**config.mk**
```make
export PLATFORM = asap7
export DESIGN_NAME = countdown_timer
export DESIGN_NICKNAME = d
export VERILOG_FILES = /design/src/rtl/countdown_timer.sv
export SDC_FILE = /design/constraint.sdc
export NUM_CORES = 1
export LEC_CHECK = 0
export BUFFER_PORTS_ARGS = -buffer_cell BUFx4_ASAP7_75t_R
export CAP_MARGIN = 15
export CORE_UTILIZATION = 40
export CORNER = TC
export CTS_CLUSTER_SIZE = 24
export DETAILED_ROUTE_END_ITERATION = 6
export PLACE_DENSITY = 0.64
export SLEW_MARGIN = 40
export SYNTH_ARGS = -nofsm -noshare
export SYNTH_HDL_FRONTEND = slang
export SYNTH_SLANG_ARGS = --single-unit
```
**constraint.sdc**
```tcl
# times in ps, capacitances in fF
create_clock -name CLK -period 350 [get_ports CLK]
set_clock_uncertainty 15 [all_clocks]
set_input_delay 17.5 -clock CLK [delete_from_list [all_inputs] [get_ports CLK]]
set_output_delay 17.5 -clock CLK [all_outputs]
set_load 2 [all_outputs]
```
**src/rtl/countdown_timer.sv**
```systemverilog
// Loadable down-counting timer: a prescaler divides the clock and each prescaler
// tick decrements the count; reaching zero pulses TC and either stops or reloads.
module countdown_timer #(
    parameter int WIDTH          = 8,
    parameter int PRESCALE_WIDTH = 22
) (
    input  logic             CLK,
    input  logic             RESET,
    input  logic             LOAD,
    input  logic [WIDTH-1:0] LOAD_VALUE,
    input  logic             CE,
    input  logic             AUTO_RELOAD,
    output logic [WIDTH-1:0] O,
    output logic             TC,
    output logic             ZERO,
    output logic             RUNNING
);

    typedef enum logic [1:0] {
        ST_IDLE,
        ST_RUNNING,
        ST_EXPIRED
    } state_t;

    localparam logic [PRESCALE_WIDTH-1:0] PS_ONE  = 1;
    localparam logic [WIDTH-1:0]          CNT_ONE = 1;

    state_t                    state_q;
    logic [PRESCALE_WIDTH-1:0] prescale_q;
    logic [WIDTH-1:0]          count_q;
    logic [WIDTH-1:0]          reload_q;
    logic                      tc_q;
    logic                      tick;

    assign tick = (state_q == ST_RUNNING) && CE && (prescale_q == '0);

    always_ff @(posedge CLK) begin
        // NOTE: sequential state uses non-blocking assignments only; the default
        // below is overridden later in the same block to make TC a one-cycle pulse.
        tc_q <= 1'b0;
        if (RESET) begin
            state_q    <= ST_IDLE;
            prescale_q <= '1;
            count_q    <= '0;
            reload_q   <= '0;
        end else if (LOAD) begin
            reload_q   <= LOAD_VALUE;
            count_q    <= LOAD_VALUE;
            prescale_q <= '1;
            state_q    <= (LOAD_VALUE != '0) ? ST_RUNNING : ST_EXPIRED;
        end else if ((state_q == ST_RUNNING) && CE) begin
            // Wrapping through zero restarts the period at all ones.
            prescale_q <= prescale_q - PS_ONE;
            if (tick) begin
                if (count_q > CNT_ONE) begin
                    count_q <= count_q - CNT_ONE;
                end else begin
                    tc_q <= 1'b1;
                    if (AUTO_RELOAD) begin
                        count_q <= reload_q;
                    end else begin
                        count_q <= '0;
                        state_q <= ST_EXPIRED;
                    end
                end
            end
        end
    end

    assign O       = count_q;
    assign TC      = tc_q;
    assign ZERO    = (state_q == ST_EXPIRED);
    assign RUNNING = (state_q == ST_RUNNING);

endmodule

```
# Word level (Yosys, flattened, before mapping)

Cells that the tools add are included.

Add/sub/neg operators: 2
Bitwise operators: 2
Reductions and logical operators: 10
$mul: 0
Div/mod/pow operators: 0
Shift-type cells: 0
Eq/ne operators: 4
Magnitude comparators: 1
Multiplexer cells: 12

Operator list:

| cell                                                                            | count |
|---|---|
| 8-bit 2-to-1 mux                                                                | 5 |
| 22-bit logical NOT                                                              | 1 |
| 22-bit by 1-bit subtractor with 22-bit output, second input constant            | 1 |
| 2-bit 2-to-1 mux                                                                | 6 |
| 8-bit by 1-bit greater-than comparator with 1-bit output, second input constant | 1 |
| 8-bit nonzero test                                                              | 1 |
| 8-bit by 1-bit subtractor with 8-bit output, second input constant              | 1 |
| 2-bit inequality test, second input constant                                    | 2 |
| 4-bit AND reduction                                                             | 1 |
| 2-bit nonzero test                                                              | 2 |
| 4-bit OR reduction                                                              | 1 |
| 2-bit by 1-bit equality test with 1-bit output, second input constant           | 1 |
| 2-bit equality test, second input constant                                      | 1 |
| 1-bit logical AND                                                               | 2 |
| 1-bit NOT                                                                       | 2 |
| 2-bit AND reduction                                                             | 1 |
| 2-bit OR reduction                                                              | 1 |
| 1-bit 2-to-1 mux                                                                | 1 |

Word-level logic and storage cells: 36
Bits in latches: 0
Output and inout port bits: 11
Bits in read-only memories: 0
Bits in registers: 41
Bits of input ports: 13
Memory bits (writable): 0
Memories kept: 0

# Longest topological paths before layout

Gate-level depths: netlist (run 1).

Depth in word-level cells: 6
Gate-level depth with buffers: 6
Depth with buffers taken out: 5

# Worst setup path after synthesis (run 1)

Ideal clock, no wire load.

Kind: register to register
Start: register prescale_q[4]
End: register count_q[3] (netlist: O[3])
Setup slack: 57.1 ps
Stages on the path, launching flop included: 7
Path buffers: 1
Required time: 314.6 ps
Arrival time: 257.5 ps
Clock period less this slack: 292.9 ps
Library setup time: 20.4 ps
Cells stage by stage: DFFHQNx1 > BUFx6f > AND5x1 > AND5x2 > AO21x1 > OA21x2 > AO32x1

Longest elaborated chain between the ends: 4

RTL lines:

| element                              | RTL line | source |
|---|---|---|
| start: declaration                   | 29       | `logic [PRESCALE_WIDTH-1:0] prescale_q;` |
| start signal: assignment             | 53       | `prescale_q <= prescale_q - PS_ONE;` |
| 22-bit logical NOT                   | 35       | `assign tick = (state_q == ST_RUNNING) && CE && (prescale_q == '0);` |
| 1-bit logical AND                    | 35       |  |
| 2-bit nonzero test (no source line)  | --       |  |
| 2-bit AND reduction (no source line) | --       |  |
| end signal: assignment               | 56       | `count_q <= count_q - CNT_ONE;` |
| end signal: assignment               | 60       | `count_q <= reload_q;` |
| end: declaration                     | 30       | `logic [WIDTH-1:0] count_q;` |

Every way passes these cells.
A chain may end at the register's enable or synchronous reset.

# Final worst setup path (run 1)

Start: register prescale_q[1]
End: register state_q[1]

Longest elaborated chain between the ends: 4

RTL lines:

| element                              | RTL line | source |
|---|---|---|
| 22-bit logical NOT                   | 35       |  |
| 1-bit logical AND                    | 35       |  |
| 2-bit nonzero test (no source line)  | --       |  |
| 4-bit AND reduction (no source line) | --       |  |
| end signal: assignment               | 50       | `state_q <= (LOAD_VALUE != '0) ? ST_RUNNING : ST_EXPIRED;` |
| end: declaration                     | 28       | `state_t state_q;` |

Every way passes these cells.

==> results of run 1 <==
[cell type report]
cell class              instances  area [um2]
multi-input cells             166        18.0
inverters                      18       0.787
flip-flops and latches         41        12.0
well taps                      64        1.87
repair buffers                 43        3.86
fillers                       391        38.7
clock buffers                   8       0.846
[logic make-up after synthesis]
family	after synthesis
buf+inv	27
compound gates	50
xor+xnor	25
flops	41
simple gates	91
[critical path, cell delays in order (launching register included)]
cell	delay [ps]
DFFHQNx1	72
AND5x1	46
AND5x2	55
AOI21x1	37
OA21x2	37
NOR3x1	13
BUFx2	19
[state kept, by name, summed over array words and instances (netlist names)]
register	count
O	8
TC	1
prescale_q	22
reload_q	8
state_q	2
[worst paths after layout]
check | start | endpoint
setup / recovery | prescale_q[1] | state_q[1]
hold / removal | LOAD_VALUE[6] | reload_q[6]
setup reg to reg | prescale_q[1] | state_q[1]
hold reg to reg | prescale_q[21] | TC
[through the flow]
stage / setup WS, ps / total power, mW / hold slack [ps]
6_report: 46.0 / 0.292 / 4.43
5_1_grt: 37.1 / 0.299 / 1.77
4_1_cts: 46.0 / 0.293 / 0.299
3_5_place_dp: 50.2 / 0.209 / 34.3
3_3_place_gp: 51.7 / 0.210 / 34.1
2_1_floorplan: 57.1 / 0.196 / 13.2
[power groups by stage]
stage / clock [mW] / combinational [mW] / sequential [mW]
global route: 0.0903 / 0.0621 / 0.147
global placement: 0 / 0.0568 / 0.153
floorplan: 0 / 0.0437 / 0.152
detailed placement: 0 / 0.0563 / 0.153
CTS: 0.0870 / 0.0590 / 0.147
finish: 0.0857 / 0.0596 / 0.147
[repair_timing]
item                                    4_1_cts  5_1_grt
endpoints found under the setup margin        0        0
hold buffers                                 13        3
hold endpoints to repair                     15        3
[cells in the final DEF, fill, tap and decap left out, types with 3 or more instances in the layout]
master    count
AND2x2       11
AND3x1       19
AND4x1       14
AND5x1        4
AO21x1       10
AO32x1        3
AOI21x1       6
BUFx2        22
BUFx3         4
BUFx4        23
DFFHQNx1     41
INVx1        18
NAND2x1      29
NOR2x1        3
OA211x2       9
OA21x2       17
OAI21x1       3
OR4x1         6
XNOR2x2       7
XOR2x2       18
[per-layer routing]
metal | track usage | vias to the layer above | wire length (um)
M2 | 0.137 | 1152 | 236
M3 | 0.102 | 102 | 248
M6 | 0 | 0 | 0
M4 | 0.0204 | 20 | 40
M5 | 0.0215 | 0 | 21
M7 | 0 | - | 0
M1 | - | 902 | -
[cell usage after synthesis (all sizes together)]
| cell | count |
|---|---|
| AO32 | 3 |
| NOR3 | 1 |
| AND5 | 5 |
| AND4 | 14 |
| OR3 | 2 |
| AO221 | 2 |
| AOI21 | 6 |
| NAND2 | 29 |
| OR2 | 1 |
| XOR2 | 18 |
| AO21 | 10 |
| XNOR2 | 7 |
| DFFHQN | 41 |
| OA211 | 9 |
| AND3 | 19 |
| OA21 | 17 |
| OR4 | 6 |
| AND2 | 11 |
| NOR2 | 3 |
| BUF | 9 |
| OAI21 | 3 |
| INV | 18 |
==> impl_metrics.ini, run 1 <==
[sta]
fin_crit_sh = 0.868
max_slew_margin = 0.623
tns_ps = 0
drv_slew = 0
rsz0062_at_grt = false
final_hold_viol_count = 0
setup_viol = 0
fmax_mhz = 3290
worst_pin_slew_ps = 121
min_period_ps = 304

[critical_path]
reg2reg_depth = 6
cp_max_fo = 10
r2r_slack_ps = 46
worstSetupPathType = reg2reg
arrival_ps = 334
worstPathRequired_ps = 380
crit_path_end_kind = register
timing.critical_path.from_type = register

[global_route]
grt_pass1_vias = 1989
grt_max_degree = 24
grt_pass1_wl_um = 898
grt_overflow = 0
grt.total_usage = 0.0573

[clock_network]
clk_pin_slew_ps = 34
htree_num_levels = 2
clk_latency_ps = 55
ctsResizeCount = 0
cts_tree = done
clk_path_buf_depth = 2
ctsRootBufferMaster = BUFx2
cts_setup_buffers = 0
cts.sinks = 41
cts-buffers-inserted = 5

[yosys]
synth_top_cell_area_share = 0.380
synthCells = 234
yosys-top-cells-area = DFFHQNx1 (38%), XOR2x2 (9.2%), NAND2x1 (8.1%)
synth_comb_area_leader = simple AND/OR/NAND/NOR gates
synth_area_leader_cell = DFFHQNx1
synth-simple-area-share = 0.275
yosys_warnings = 1
syn_nets = 247
avgSynthCellArea_um2 = 0.135
synth_fa_ha_area_frac = 0
ys_seq_elements = 41
yosysSeqAreaShare = 0.380
synth_cell_types = 24
synth-compound-area-share = 0.170
synth_xor_area_frac = 0.127
synth_area_um2 = 31.5

[detailed_routing]
dr_total_vias = 2176
drt_wl_total_um = 546
drc = 0
postRouteAntennaNets = 0
vias_per_cell = 6.40
initialDrtViolationCount = 37
drt-pass1-iter-count = 3
post_drt_wl_per_cell_um = 1.61

[power_and_ir_drop]
switching_share = 0.262
power.density_mw_per_mm2 = 7830
intPower_uw = 216
power.switching_uw = 76.5
p_comb_frac = 0.204
ir_worst_vdd_mv = 2.54
p_leak_nw = 32.0
seqPwrFrac = 0.502
clkPwrFrac = 0.293

[run_status]
outcome = completed

[final_layout]
diodes = 0
fin_nets = 288
drive_above_1_share = 0.417
stdcell_area_um2 = 37.3
final_cells = 340
post-route-util = 0.491
area_growth_syn_to_layout_pct = 18.6

[floorplan]
initial_core_util = 0.414
die_x_um = 10.9
die-area_um2 = 118
die_h_um = 10.9
ios = 24
core-area_um2 = 76.0
rows = 32

[placement]
placed_area_um2 = 35.3
dp.cells = 316
gp_congestion = 0.558
numPortBuffers = 23
dpl.hpwl_um = 402

[hold_path]
holdPathStages = 3
hold_class = in2reg

[flow_run]
cap_violations = 0
Note: power is estimated with default switching activity, not from simulation.
==> run 2, diff against run 1 <==
Settings changed: REMOVE_ABC_BUFFERS from default to 1.
==> run 2 against run 1 <==
Sequential power is essentially flat; routed wire length grew 4.2%; setup slack lost 4.0 ps; worst hold slack lost 0.80 ps; global-route usage grew 0.49 points; final cell count grew 1.5%; first-iteration DRC count grew 27%; via count grew 1.7%; clock power grew 75%; critical path depth shrank 1; critical path type unchanged.
==> impl_metrics.ini, run 2 (synthesized netlist as in run 1, its figures left out) <==
[detailed_routing]
dr_total_vias = 2213
wl_m3_um = 261
vias_per_cell = 6.41
wl_m2_um = 248
post_drt_wl_per_cell_um = 1.65
wl_m4_um = 38
initialDrtViolationCount = 47
drt_wl_total_um = 569
drt-pass1-iter-count = 4
postRouteAntennaNets = 0
drc = 0

[power_and_ir_drop]
power.density_mw_per_mm2 = 9270
switching_share = 0.232
p_leak_nw = 33.9
seqPwrFrac = 0.411
ir_worst_vdd_mv = 2.85
power_uw = 357
intPower_uw = 274
p_comb_frac = 0.170
power.switching_uw = 82.8
clkPwrFrac = 0.419

[placement]
dp_slack_ps = 48.8
numPortBuffers = 23
dpl.hpwl_um = 406
gp_congestion = 0.541

[sta]
holdWs_ps = 3.63
min_period_ps = 308
setup_viol = 0
drv_slew = 0
fmax_mhz = 3250
rsz0062_at_grt = false
max_slew_margin = 0.663
final_hold_viol_count = 0
tns_ps = 0
fin_crit_sh = 0.880
setup_ws_ps = 42.0
worst_pin_slew_ps = 108

[clock_network]
htree_num_levels = 2
ctsRootBufferMaster = BUFx2
cts_tree = done
clk_path_buf_depth = 2
cts-buffers-inserted = 5
cts.sinks = 41
clk_pin_slew_ps = 41
clk_latency_ps = 57
cts_setup_buffers = 0

[global_route]
grt_pass1_vias = 2162
m2_usage = 0.151
grt_pass1_wl_um = 976
grt_max_degree = 24
busiest_layer = M2
grt_use_m3 = 0.114
grt_overflow = 0
grt_util_m4 = 0.0174
grt.total_usage = 0.0622

[floorplan]
rows = 32
die_h_um = 10.9
die-area_um2 = 118
core-area_um2 = 76.0
ios = 24
die_x_um = 10.9
initial_core_util = 0.414

[final_layout]
layout.area.seq_um2 = 12.0
largest_reg_flops = 22
post-route-util = 0.506
fin_nets = 293
drive_above_1_share = 0.427
diodes = 0
layout_common_cells = DFFHQNx1 (41), NAND2x1 (29), BUFx2 (27), BUFx4 (23), AND3x1 (19)
multi_input_area_um2 = 18.0
nFillCells = 402
final_common_cell = DFFHQNx1
regMostFlops = prescale_q
area_growth_syn_to_layout_pct = 22.3

[critical_path]
crit_path_end_kind = register
worstPathRequired_ps = 390
arrival_ps = 348
worstSetupPathType = reg2reg
reg2reg_depth = 5
r2r_slack_ps = 42
timing.critical_path.from_type = register
cp_max_fo = 10

[flow_run]
cap_violations = 0

[hold_path]
hold_class = in2reg
holdPathStages = 4

[run_status]
outcome = completed
[run 2: cell count changes in the layout (fill, tap and decap cells not counted)]
cell	previous run	this run
BUFx2	22	27
BUFx24	0	3
BUFx10	2	0
BUFx3	4	3
[run 2: stage by stage]
step | area [um2] | cells
after floorplan | 30.7 | 225
after global placement | 35.2 | 315
after detailed placement | 35.2 | 315
after CTS | 38.5 | 345
after global routing | 38.5 | 345
final | 38.5 | 345
[run 2: final timing paths]
check                                    start             to
worst min register to register  prescale_q[21]             TC
worst max-delay path             prescale_q[1]           O[5]
worst min-delay path                        CE  prescale_q[0]
worst max register to register   prescale_q[1]           O[5]
[run 2: final cells by class]
class | instances | area share
Sequential cell | 41 | 0.310
Multi-Input combinational cell | 166 | 0.468
Tap cell | 64 | 0.0485
Clock buffer | 8 | 0.0435
Timing Repair Buffer | 48 | 0.109
Inverter | 18 | 0.0204
[run 2: layer usage]
layer | vias to the layer above | part of all wire
M3 | 83 | 0.46
M2 | 1199 | 0.44
M1 | 912 | -
M4 | 19 | 0.067
M7 | - | 0
M6 | 0 | 0
M5 | 0 | 0.035
[run 2: timing repair]
action / in CTS / in global routing
endpoints found under the hold margin: 16 / 0
hold buffers: 22 / 0
resized for setup: 0 / 0
[run 2: worst max-delay path: stages, from the launching register on]
cell and delay [ps]:
DFFHQNx1 75, AND5x1 47, AND5x2 56, AOI21x1 39, AO221x1 39, OA211x2 35
[run 2: power groups by stage]
stage                     Combinational, mW  Sequential, mW  Clock [mW]
after floorplan                      0.0409           0.152           0
after global routing                 0.0632           0.147       0.156
after CTS                            0.0605           0.147       0.152
after detailed placement             0.0564           0.153           0
final                                0.0606           0.147       0.150
after global placement               0.0564           0.153           0
==> run 3, diff against run 2 <==
Settings changed: RECOVER_POWER from default to 25.
==> run 3 against run 2 <==
Clock power is essentially flat; cell area barely moved; register-to-register slack better by 3 ps; critical path depth is the same; via count grew 0.41%; die area unchanged; critical endpoint is now O[1].
==> impl_metrics.ini, run 3 (synthesized netlist as in run 1, its figures left out) <==
[run_status]
outcome = completed

[hold_path]
holdPathEnd = prescale_q[0]
holdPathStages = 4
hp-start = CE
hold_class = in2reg

[sta]
setup_viol = 0
drv_slew = 0
fmax_mhz = 3280
tns_ps = 0
worst_pin_slew_ps = 112
max_slew_margin = 0.649
fin_crit_sh = 0.872
final_hold_viol_count = 0
setup_ws_ps = 44.7
holdWs_ps = 3.57
rsz0062_at_grt = false
min_period_ps = 305

[final_layout]
multi_input_area_um2 = 18.0
layout_common_cells = DFFHQNx1 (41), NAND2x1 (29), BUFx2 (28), BUFx4 (22), AND3x1 (19)
largest_reg_flops = 22
stdcell_area_um2 = 38.5
final_cells = 345
area_growth_syn_to_layout_pct = 22.2
nFillCells = 403
diodes = 0
regMostFlops = prescale_q
drive_above_1_share = 0.427
final_common_cell = DFFHQNx1
fin_nets = 293
layout.area.seq_um2 = 12.0
post-route-util = 0.506

[detailed_routing]
drt-pass1-iter-count = 2
postRouteAntennaNets = 0
post_drt_wl_per_cell_um = 1.66
initialDrtViolationCount = 56
vias_per_cell = 6.44
drt_wl_total_um = 572
drc = 0
dr_total_vias = 2222

[floorplan]
core-area_um2 = 76.0
rows = 32
die-area_um2 = 118
die_h_um = 10.9
die_x_um = 10.9
ios = 24
initial_core_util = 0.414

[clock_network]
cts_tree = done
clk_pin_slew_ps = 41
cts_setup_buffers = 0
cts-buffers-inserted = 5
clk_path_buf_depth = 2
ctsRootBufferMaster = BUFx2
cts.sinks = 41
clk_latency_ps = 56
htree_num_levels = 2

[critical_path]
cp_max_fo = 10
timing.rr.start = prescale_q[1]
crit_path_end_kind = register
reg2reg_depth = 5
worstSetupPathType = reg2reg
timing.critical_path.from_type = register
worstPathRequired_ps = 392
arrival_ps = 347
rr_endpoint = O[1]
r2r_slack_ps = 45

[placement]
dp_slack_ps = 48.8
numPortBuffers = 23
dp.cells = 315
gp_congestion = 0.541
placed_area_um2 = 35.2
dpl.hpwl_um = 406

[global_route]
grt.total_usage = 0.0622
grt_max_degree = 24
grt_pass1_vias = 2162
grt_overflow = 0
grt_pass1_wl_um = 976

[power_and_ir_drop]
power.density_mw_per_mm2 = 9290
p_leak_nw = 33.8
ir_worst_vdd_mv = 2.85
power_uw = 357

[flow_run]
cap_violations = 0
-- run 3: cell count changes in the layout (fill, tap and decap cells not counted) --
cell | before | now
BUFx2 | 27 | 28
BUFx4 | 23 | 22
-- run 3: critical path, stage by stage, from the launching register on --
cell and delay (ps):
DFFHQNx1 75, AND5x1 47, AND5x2 56, AOI21x1 38, AO221x1 40, OA211x2 35
-- run 3: repair_timing --
item                                   in CTS  in global routing
hold buffers                               22                  0
endpoints found under the hold margin      16                  0
gates resized for setup                     0                  0
-- run 3: layout make-up --
type / count / area share
sequential: 41 / 0.311
clock buffer: 8 / 0.0436
timing repair buffer: 48 / 0.109
multi-input combinational: 166 / 0.468
inverter: 18 / 0.0205
tap: 64 / 0.0485
-- run 3: how the worst max path moves through the flow --
stage	from	to	slack [ps]	depth (start not counted)
6_report	prescale_q[1]	O[1]	45	5
5_1_grt	prescale_q[1]	O[1]	35	5
4_1_cts	prescale_q[1]	O[1]	44	5
3_5_place_dp	prescale_q[1]	O[2]	49	5
3_3_place_gp	prescale_q[1]	O[2]	51	5
2_1_floorplan	prescale_q[4]	O[2]	51	5
-- run 3: per-layer routing --
layer	vias up	routed length (um)	track usage
M4	19	34	0.0174
M1	912	-	-
M3	92	260	0.114
M7	-	0	0
M5	0	20	0.0222
M6	0	0	0
M2	1199	257	0.151
-- run 3: power by group --
| part | internal (mW) | switching, mW | total (mW) | leakage, nW |
|---|---|---|---|---|
| Clock | 0.0993 | 0.0509 | 0.150 | 2.49 |
| Combinational | 0.0324 | 0.0281 | 0.0605 | 22.4 |
| Sequential | 0.142 | 0.00445 | 0.147 | 8.95 |
